## config.mk

```make
export PLATFORM = ihp-sg13g2
export DESIGN_NAME = pe_result_collector
export DESIGN_NICKNAME = d
export VERILOG_FILES = /design/src/rtl/pe_result_collector.sv
export SDC_FILE = /design/constraint.sdc
export NUM_CORES = 2
export LEC_CHECK = 0
export BUFFER_PORTS_ARGS = -buffer_cell sg13g2_buf_4
export CORE_ASPECT_RATIO = 1.5
export CORE_MARGIN = 24
export CORE_UTILIZATION = 30
export CTS_CLUSTER_DIAMETER = 30
export DETAILED_ROUTE_END_ITERATION = 6
export HOLD_SLACK_MARGIN = 0.06
export SLEW_MARGIN = 20
export SYNTH_ARGS = -nofsm -noshare
export SYNTH_HDL_FRONTEND = slang
export SYNTH_SLANG_ARGS = --single-unit
```

## constraint.sdc

```tcl
create_clock -name clk -period 2.2 [get_ports clk]
set_clock_uncertainty 0.1 [all_clocks]
set_input_delay 0.44 -clock clk [delete_from_list [all_inputs] [get_ports clk]]
set_output_delay 0.44 -clock clk [all_outputs]
set_load 0.005 [all_outputs]
```

## src/rtl/pe_result_collector.sv

```systemverilog
// -----------------------------------------------------------------------------
// pe_result_collector
//
// Sits behind pe_array. Each accepted instruction carries a writeback tag down
// a LAT-stage delay line that matches the pe_array pipeline. When the tag
// reaches the last stage, pe_array data_out is valid on that same edge and
// {tag, data} is pushed into a DEPTH-entry FIFO. The FIFO head is presented
// to the writeback side over valid/ready.
//
// The controller sees credit-based backpressure: an issue is accepted only
// while buffered entries plus in-flight writeback issues are below DEPTH.
// A result therefore always has a FIFO slot waiting when it leaves the
// pipeline.
//
// Ports
//   clk          rising-edge clock
//   rst          asynchronous active-low reset
//   issue_valid  controller presents an instruction this cycle
//   issue_ready  collector has credit for another issue
//   issue_wb     1: result is written back, 0: result is discarded
//   issue_tag    writeback address travelling with the instruction
//   pe_data      pe_array data_out
//   out_valid    head FIFO entry valid
//   out_ready    consumer takes the head entry
//   out_tag      head entry tag
//   out_data     head entry data
//   inflight     writeback issues still inside the delay line
//   busy         anything in flight or buffered
//   ovf_err      sticky: a push arrived while the FIFO was full
// -----------------------------------------------------------------------------
module pe_result_collector #(
    parameter int WIDTH   = 24,
    parameter int NUM     = 4,
    parameter int OUT_NUM = 2,
    parameter int LAT     = 6,
    parameter int DEPTH   = 8,
    parameter int TAG_W   = 8
) (
    input  logic                                    clk,
    input  logic                                    rst,
    input  logic                                    issue_valid,
    output logic                                    issue_ready,
    input  logic                                    issue_wb,
    input  logic [TAG_W-1:0]                        issue_tag,
    input  logic [0:NUM-1][0:OUT_NUM-1][WIDTH-1:0]  pe_data,
    output logic                                    out_valid,
    input  logic                                    out_ready,
    output logic [TAG_W-1:0]                        out_tag,
    output logic [0:NUM-1][0:OUT_NUM-1][WIDTH-1:0]  out_data,
    output logic [3:0]                              inflight,
    output logic                                    busy,
    output logic                                    ovf_err
);

    localparam int AW = $clog2(DEPTH);
    localparam int CW = AW + 1;

    typedef logic [0:NUM-1][0:OUT_NUM-1][WIDTH-1:0] data_t;

    // Delay line: valid bit plus tag per stage.
    logic [LAT-1:0]   dl_v;
    logic [TAG_W-1:0] dl_tag [LAT];

    // FIFO storage and bookkeeping.
    data_t            mem_data [DEPTH];
    logic [TAG_W-1:0] mem_tag  [DEPTH];
    logic [AW-1:0]    wr_ptr;
    logic [AW-1:0]    rd_ptr;
    logic [CW-1:0]    count;
    logic [3:0]       inflight_q;

    logic fire;
    logic wb_fire;
    logic push;
    logic push_ok;
    logic pop;
    logic full;

    assign fire    = issue_valid & issue_ready;
    assign wb_fire = fire & issue_wb;
    assign push    = dl_v[LAT-1];
    assign full    = (count == CW'(DEPTH));
    assign push_ok = push & ~full;
    assign pop     = out_valid & out_ready;

    // Credit is taken from registered state only, so issue_ready never loops
    // back through issue_valid. A wb issue takes its credit while in the delay
    // line and keeps it once it lands in the FIFO; a pop returns it.
    assign issue_ready = (32'(count) + 32'(inflight_q)) < 32'(DEPTH);

    // Head outputs come straight from FIFO registers; gated so that an empty
    // FIFO shows zeros rather than stale storage.
    assign out_valid = (count != '0);
    assign out_tag   = out_valid ? mem_tag[rd_ptr]  : '0;
    assign out_data  = out_valid ? mem_data[rd_ptr] : '0;

    assign inflight = inflight_q;
    assign busy     = (inflight_q != 4'd0) | out_valid;

    always_ff @(posedge clk or negedge rst) begin
        if (!rst) begin
            dl_v <= '0;
            for (int i = 0; i < LAT; i++) begin
                dl_tag[i] <= '0;
            end
        end else begin
            // Non-wb issues still occupy a pipeline slot but travel with v=0.
            dl_v[0]   <= wb_fire;
            dl_tag[0] <= issue_tag;
            for (int i = 1; i < LAT; i++) begin
                dl_v[i]   <= dl_v[i-1];
                dl_tag[i] <= dl_tag[i-1];
            end
        end
    end

    // Counts every v bit leaving the line, including a dropped push, so it
    // always equals the popcount of dl_v.
    always_ff @(posedge clk or negedge rst) begin
        if (!rst) begin
            inflight_q <= 4'd0;
        end else begin
            inflight_q <= inflight_q + 4'(wb_fire) - 4'(push);
        end
    end

    always_ff @(posedge clk or negedge rst) begin
        if (!rst) begin
            wr_ptr  <= '0;
            rd_ptr  <= '0;
            count   <= '0;
            ovf_err <= 1'b0;
        end else begin
            if (push_ok) begin
                wr_ptr <= wr_ptr + AW'(1);
            end
            if (pop) begin
                rd_ptr <= rd_ptr + AW'(1);
            end
            if (push & full) begin
                ovf_err <= 1'b1;
            end
            case ({push_ok, pop})
                2'b10:   count <= count + CW'(1);
                2'b01:   count <= count - CW'(1);
                default: count <= count;
            endcase
        end
    end

    // Storage is not reset; out_valid gating hides its contents when empty.
    always_ff @(posedge clk) begin
        if (push_ok) begin
            mem_data[wr_ptr] <= pe_data;
            mem_tag[wr_ptr]  <= dl_tag[LAT-1];
        end
    end

endmodule

```

# Word level (Yosys, flattened, before mapping)
# Memories as Yosys holds them, arrays and structs flattened.
# Index checks and enable logic that the tools add are counted.
[op_classes] add_sub_neg=7 magnitude_cmp=1 eq_ne=3 muxes=5 n_bitwise=7 n_reduce_logical=3
[op_table] op="$mux 192" count=1
[op_table] op="$mux 8" count=1
[op_table] op="$pmux 4 s2" count=1
[op_table] op="$reduce_bool 4->1" count=2
[op_table] op="$add 3x1->3 const B" count=2
[op_table] op="$add 4x4->5" count=1
[op_table] op="$and 1x1->1" count=5
[op_table] op="$lt 5x4->1 const B" count=1
[op_table] op="$add 4x1->4" count=1
[op_table] op="$add 4x1->4 const B" count=1
[op_table] op="$eq 4x4->1 const B" count=1
[op_table] op="$sub 4x1->4" count=1
[op_table] op="$sub 4x1->4 const B" count=1
[op_table] op="$eq 2x1->1 const B" count=1
[op_table] op="$eq 2x2->1 const B" count=1
[op_table] op="$mux 1" count=2
[op_table] op="$reduce_bool 2->1" count=1
[op_table] op="$not 1->1" count=1
[op_table] op="$or 1x1->1" count=1
[word_totals] reg_bits=69 ram_bits=1600 input_bits=205 output_inout_bits=208 elab_cells=40 n_memories=2
[memory_table] name="mem_data" words=8 width=192 rd=1 rd_clocked_by_memory_dff=0 wr=1 line="65" text="data_t mem_data [DEPTH];"
[memory_table] name="mem_tag" words=8 width=8 rd=1 rd_clocked_by_memory_dff=0 wr=1 line="66" text="logic [TAG_W-1:0] mem_tag [DEPTH];"

# Depth between registers and ports, before layout
[depth] word_depth=6 mapped_depth=13 depth_no_buf=5

# Worst setup path after synthesis
# Ideal clock, no wire load.
[synth_timing] path_kind="register -> register" start="reg count[1]" end="mem mem_data[1][121] (netlist name)" setup_time_ns=0.122 t_arrival_ns=1.326 path_slack_ns=0.652 path_stages_with_launch=14 period_less_slack_ns=1.548 path_cell_list="dfrbpq_1 > buf_16 > or2_2 > buf_8 > o21ai_1 > buf_4 > nor2_2 > buf_8 > nand3_1 > buf_8 > buf_16 > buf_16 > buf_16 > mux2_1"
[synth_via] elab_chain_len=5
[synth_lines] element="start: declaration" line="69" text="logic [CW-1:0] count;"
[synth_lines] element="start signal: assignment" line="144" text="2'b10: count <= count + CW'(1);"
[synth_lines] element="start signal: assignment" line="145" text="2'b01: count <= count - CW'(1);"
[synth_lines] element="start signal: assignment" line="146" text="default: count <= count;"
[synth_lines] element="$eq 4x4->1" line="82" text="assign full = (count == CW'(DEPTH));"
[synth_lines] element="$not 1->1" line="83" text="assign push_ok = push & ~full;"
[synth_lines] element="$and 1x1->1" line="83"
[synth_lines] element="$mux 1" line="153" text="if (push_ok) begin"
[synth_lines] element="$mux 1 (implied by the code)" line="154" text="mem_data[wr_ptr] <= pe_data;"
[synth_lines] element="end: declaration" line="65"
# Every way passes these cells.

==> metrics <==
CP Launch Type register; Hold Crit Class reg2reg; CTS clk-pin slew, worst paths 0.02 ns; uppermost layer routed Metal5; GRT Total Usage 0.0688; synthesized area per cell 28.2 µm²; DIE WIDTH 605 µm; clock latency on the worst-skew pair 0.45 ns; final hold vios 0; HPWL after DPL 213 mm; routability cong. 0.501; num rows 220; Layout area overhead 38.5%; Total Nets Final 7970; DRT antenna net count 0; Core ar. 0.463 mm²; total leakage power 18900 nW; cell area after synthesis 0.139 mm²; CP Class reg2out; via count 45600; initial core utilization 0.302; Max IR drop VDD 28.5 mV; xor/xnor cell area share of the yosys netlist 0.000832; simple-gate area share of the yosys netlist 0.0274; Metal4 Wirelength 2.59 mm; gr ovfl total 0; Sink Count 1669; crit path buf inv count 7; CP arrival 1.67 ns; relative slew slack 0.846; Max Fclk 452 MHz; PD cells 827 mW/mm²; largest buffer count on any clock path 4; final core utilization 0.418; tapcell count 0; share of cells above drive strength 1 0.237; ant diodes 0; delay-heaviest family, CP buffers and inverters; Worst Path Required 1.66 ns; post-synthesis mux area share 0.318; crit path max fanout 8; IO Port Bufs 412; RSZ-0062 raised after global routing yes; complex-gate fraction of the synthesized area 0.0144; initial antenna violation count 9; I/O pins 413; routed vias/inst 5.67; accumulated negative setup slack -0.0301 ns; critical path endpoint category output port; main combinational cell family by area after synthesis multiplexers; minimum clock period 2.21 ns; status finished, violations left; pin count of the biggest net entering global routing 9; setup slack, reg-to-reg 0.15 ns; Die ar. 0.534 mm²; CTS tree built; Slew Viols, Final 0; WL/cell 36.4 µm; Syn. warnings 1; Mapped Cells 4939; 1st-iter DRT viols 1658; ranking of synthesized cells by area dfrbpq_1 (59%), mux2_1 (21%), mux4_1 (11%); Yosys top cell by area dfrbpq_1; post-place setup slack 0.0626 ns; Metal3 wire len 123 mm; sequential-to-total area share from yosys stat 0.586; worst setup margin -0.0138 ns; clock root buffer buf_16; worst hold margin 0.0890 ns; Final setup viols 5; violations in the final reports setup timing; top cell type's share of synthesized area 0.586; Die Height 883 µm; DRT Pass-1 Iters 5; max-capacitance violation count 0; wire length on Metal2 167 mm; Slew @ Worst Pin 0.385 ns; Synth Register Bits 1669; first-pass GRT wire length 427 mm; Total Wirelength 292 mm; CP Cell Sequence buf_4 -> buf_16 -> buf_8 -> buf_16 -> buf_16 -> buf_8 -> mux4_1 -> nand2b_1 -> a21oi_2 -> buf_8; CP peak stage delay 0.22 ns; CTS Buf Count 445; slowest CP cell mux4_1; max-fanout violation count 0; number of remaining DRC errors 0; Tcrit/Tclk final 1.01; H-tree depth 6; number of global-route vias before repair 51500; Primary FF master, synth dfrbpq_1; Yosys cell types 33
==> state kept, by name, summed over array words and instances, names as in the netlist <==
name      flops
mem_data   1536
mem_tag      64
wr_ptr        3
inflight      4
ovf_err       1
dl_v          6
dl_tag       48
rd_ptr        3
count         4
==> layout by cell type, fill, tap and decap left out, drive strengths merged <==
cell type | Yosys | routed
a21o | 2 | 2
a21oi | 206 | 206
a221oi | 2 | 2
a22oi | 1 | 1
and2 | 4 | 4
and3 | 1 | 1
and4 | 1 | 1
buf | 575 | 1686
dfrbpq | 1669 | 1669
dlygate4sd3 | 0 | 202
inv | 6 | 193
mux2 | 1602 | 1602
mux4 | 400 | 400
nand2 | 211 | 211
nand2b | 203 | 203
nand3 | 9 | 9
nand3b | 2 | 2
nand4 | 1 | 1
nor2 | 7 | 7
nor2b | 2 | 2
nor3 | 6 | 6
nor4 | 3 | 3
o21ai | 8 | 8
or2 | 9 | 9
tiehi | 1 | 1600
xnor2 | 8 | 8
==> per-stage QoR <==
stage	cell area (µm²)	cells	power, mW
after global routing	193000	8038	165
final	193000	8038	160
after CTS	192000	8011	159
after detailed placement	157000	7029	104
after floorplan	151000	6538	89.4
after global placement	157000	7026	103
==> report_power, final <==
group / switching [mW] / total [mW] / internal (mW)
clock: 12.9 / 46.4 / 33.5
combinational: 17.1 / 47.2 / 30.1
sequential: 5.12 / 66.1 / 61.0
==> cells in the mapped netlist, types with 4 or more instances <==
cell type / count
nand2b_1: 203
nand3_1: 9
and2_1: 4
mux4_1: 400
nor3_1: 6
nor2_1: 5
o21ai_1: 8
mux2_1: 1602
buf_4: 29
a21oi_1: 206
inv_1: 6
buf_1: 314
nand2_1: 210
buf_8: 111
buf_2: 93
buf_16: 28
or2_1: 8
dfrbpq_1: 1669
xnor2_1: 8
==> worst paths after layout <==
path,from,end,cells past startpoint
max in group asynchronous,rst,dl_tag[17],4
min in group asynchronous,rst,dl_tag[28],2
worst max register to register,count[2],mem_data[1][123],11
worst max-delay path,rd_ptr[0],out_data[150],10
worst min-delay path,dl_tag[31],dl_tag[23],0
worst min register to register,dl_tag[31],dl_tag[23],0
==> routing by layer <==
metal | GRT usage | vias to the layer above
Metal3 | 0.106 | 327
Metal4 | 0.000542 | 8
Metal2 | 0.174 | 21200
Metal1 | - | 24100
Metal5 | 0 | -
==> what timing repair did <==
action                                   CTS  global route
pin swaps                                180            99
endpoints found under the setup margin   202           209
setup buffers                             61            39
resized for setup                        869           163
cloned                                     0             0
endpoints found under the hold margin   1548             0
hold buffers                             202             0
==> layout make-up <==
type                            count  area, µm²
Fill cell                       25600     269000
Sequential cell                  1669      81800
Multi-Input combinational cell   2688      52000
Timing Repair Buffer             1355      23600
Clock buffer                      533      22900
Tie cell                         1600      11600
Clock inverter                    187       1320
Inverter                            6       38.1
==> kinds of logic after synthesis <==
logic type      count (synthesis)
other cells                     1
mux                          2002
simple gates                  459
buf+inv                       581
flops                        1669
compound gates                219
xor+xnor                        8
Power figures use the tool's default switching activity.
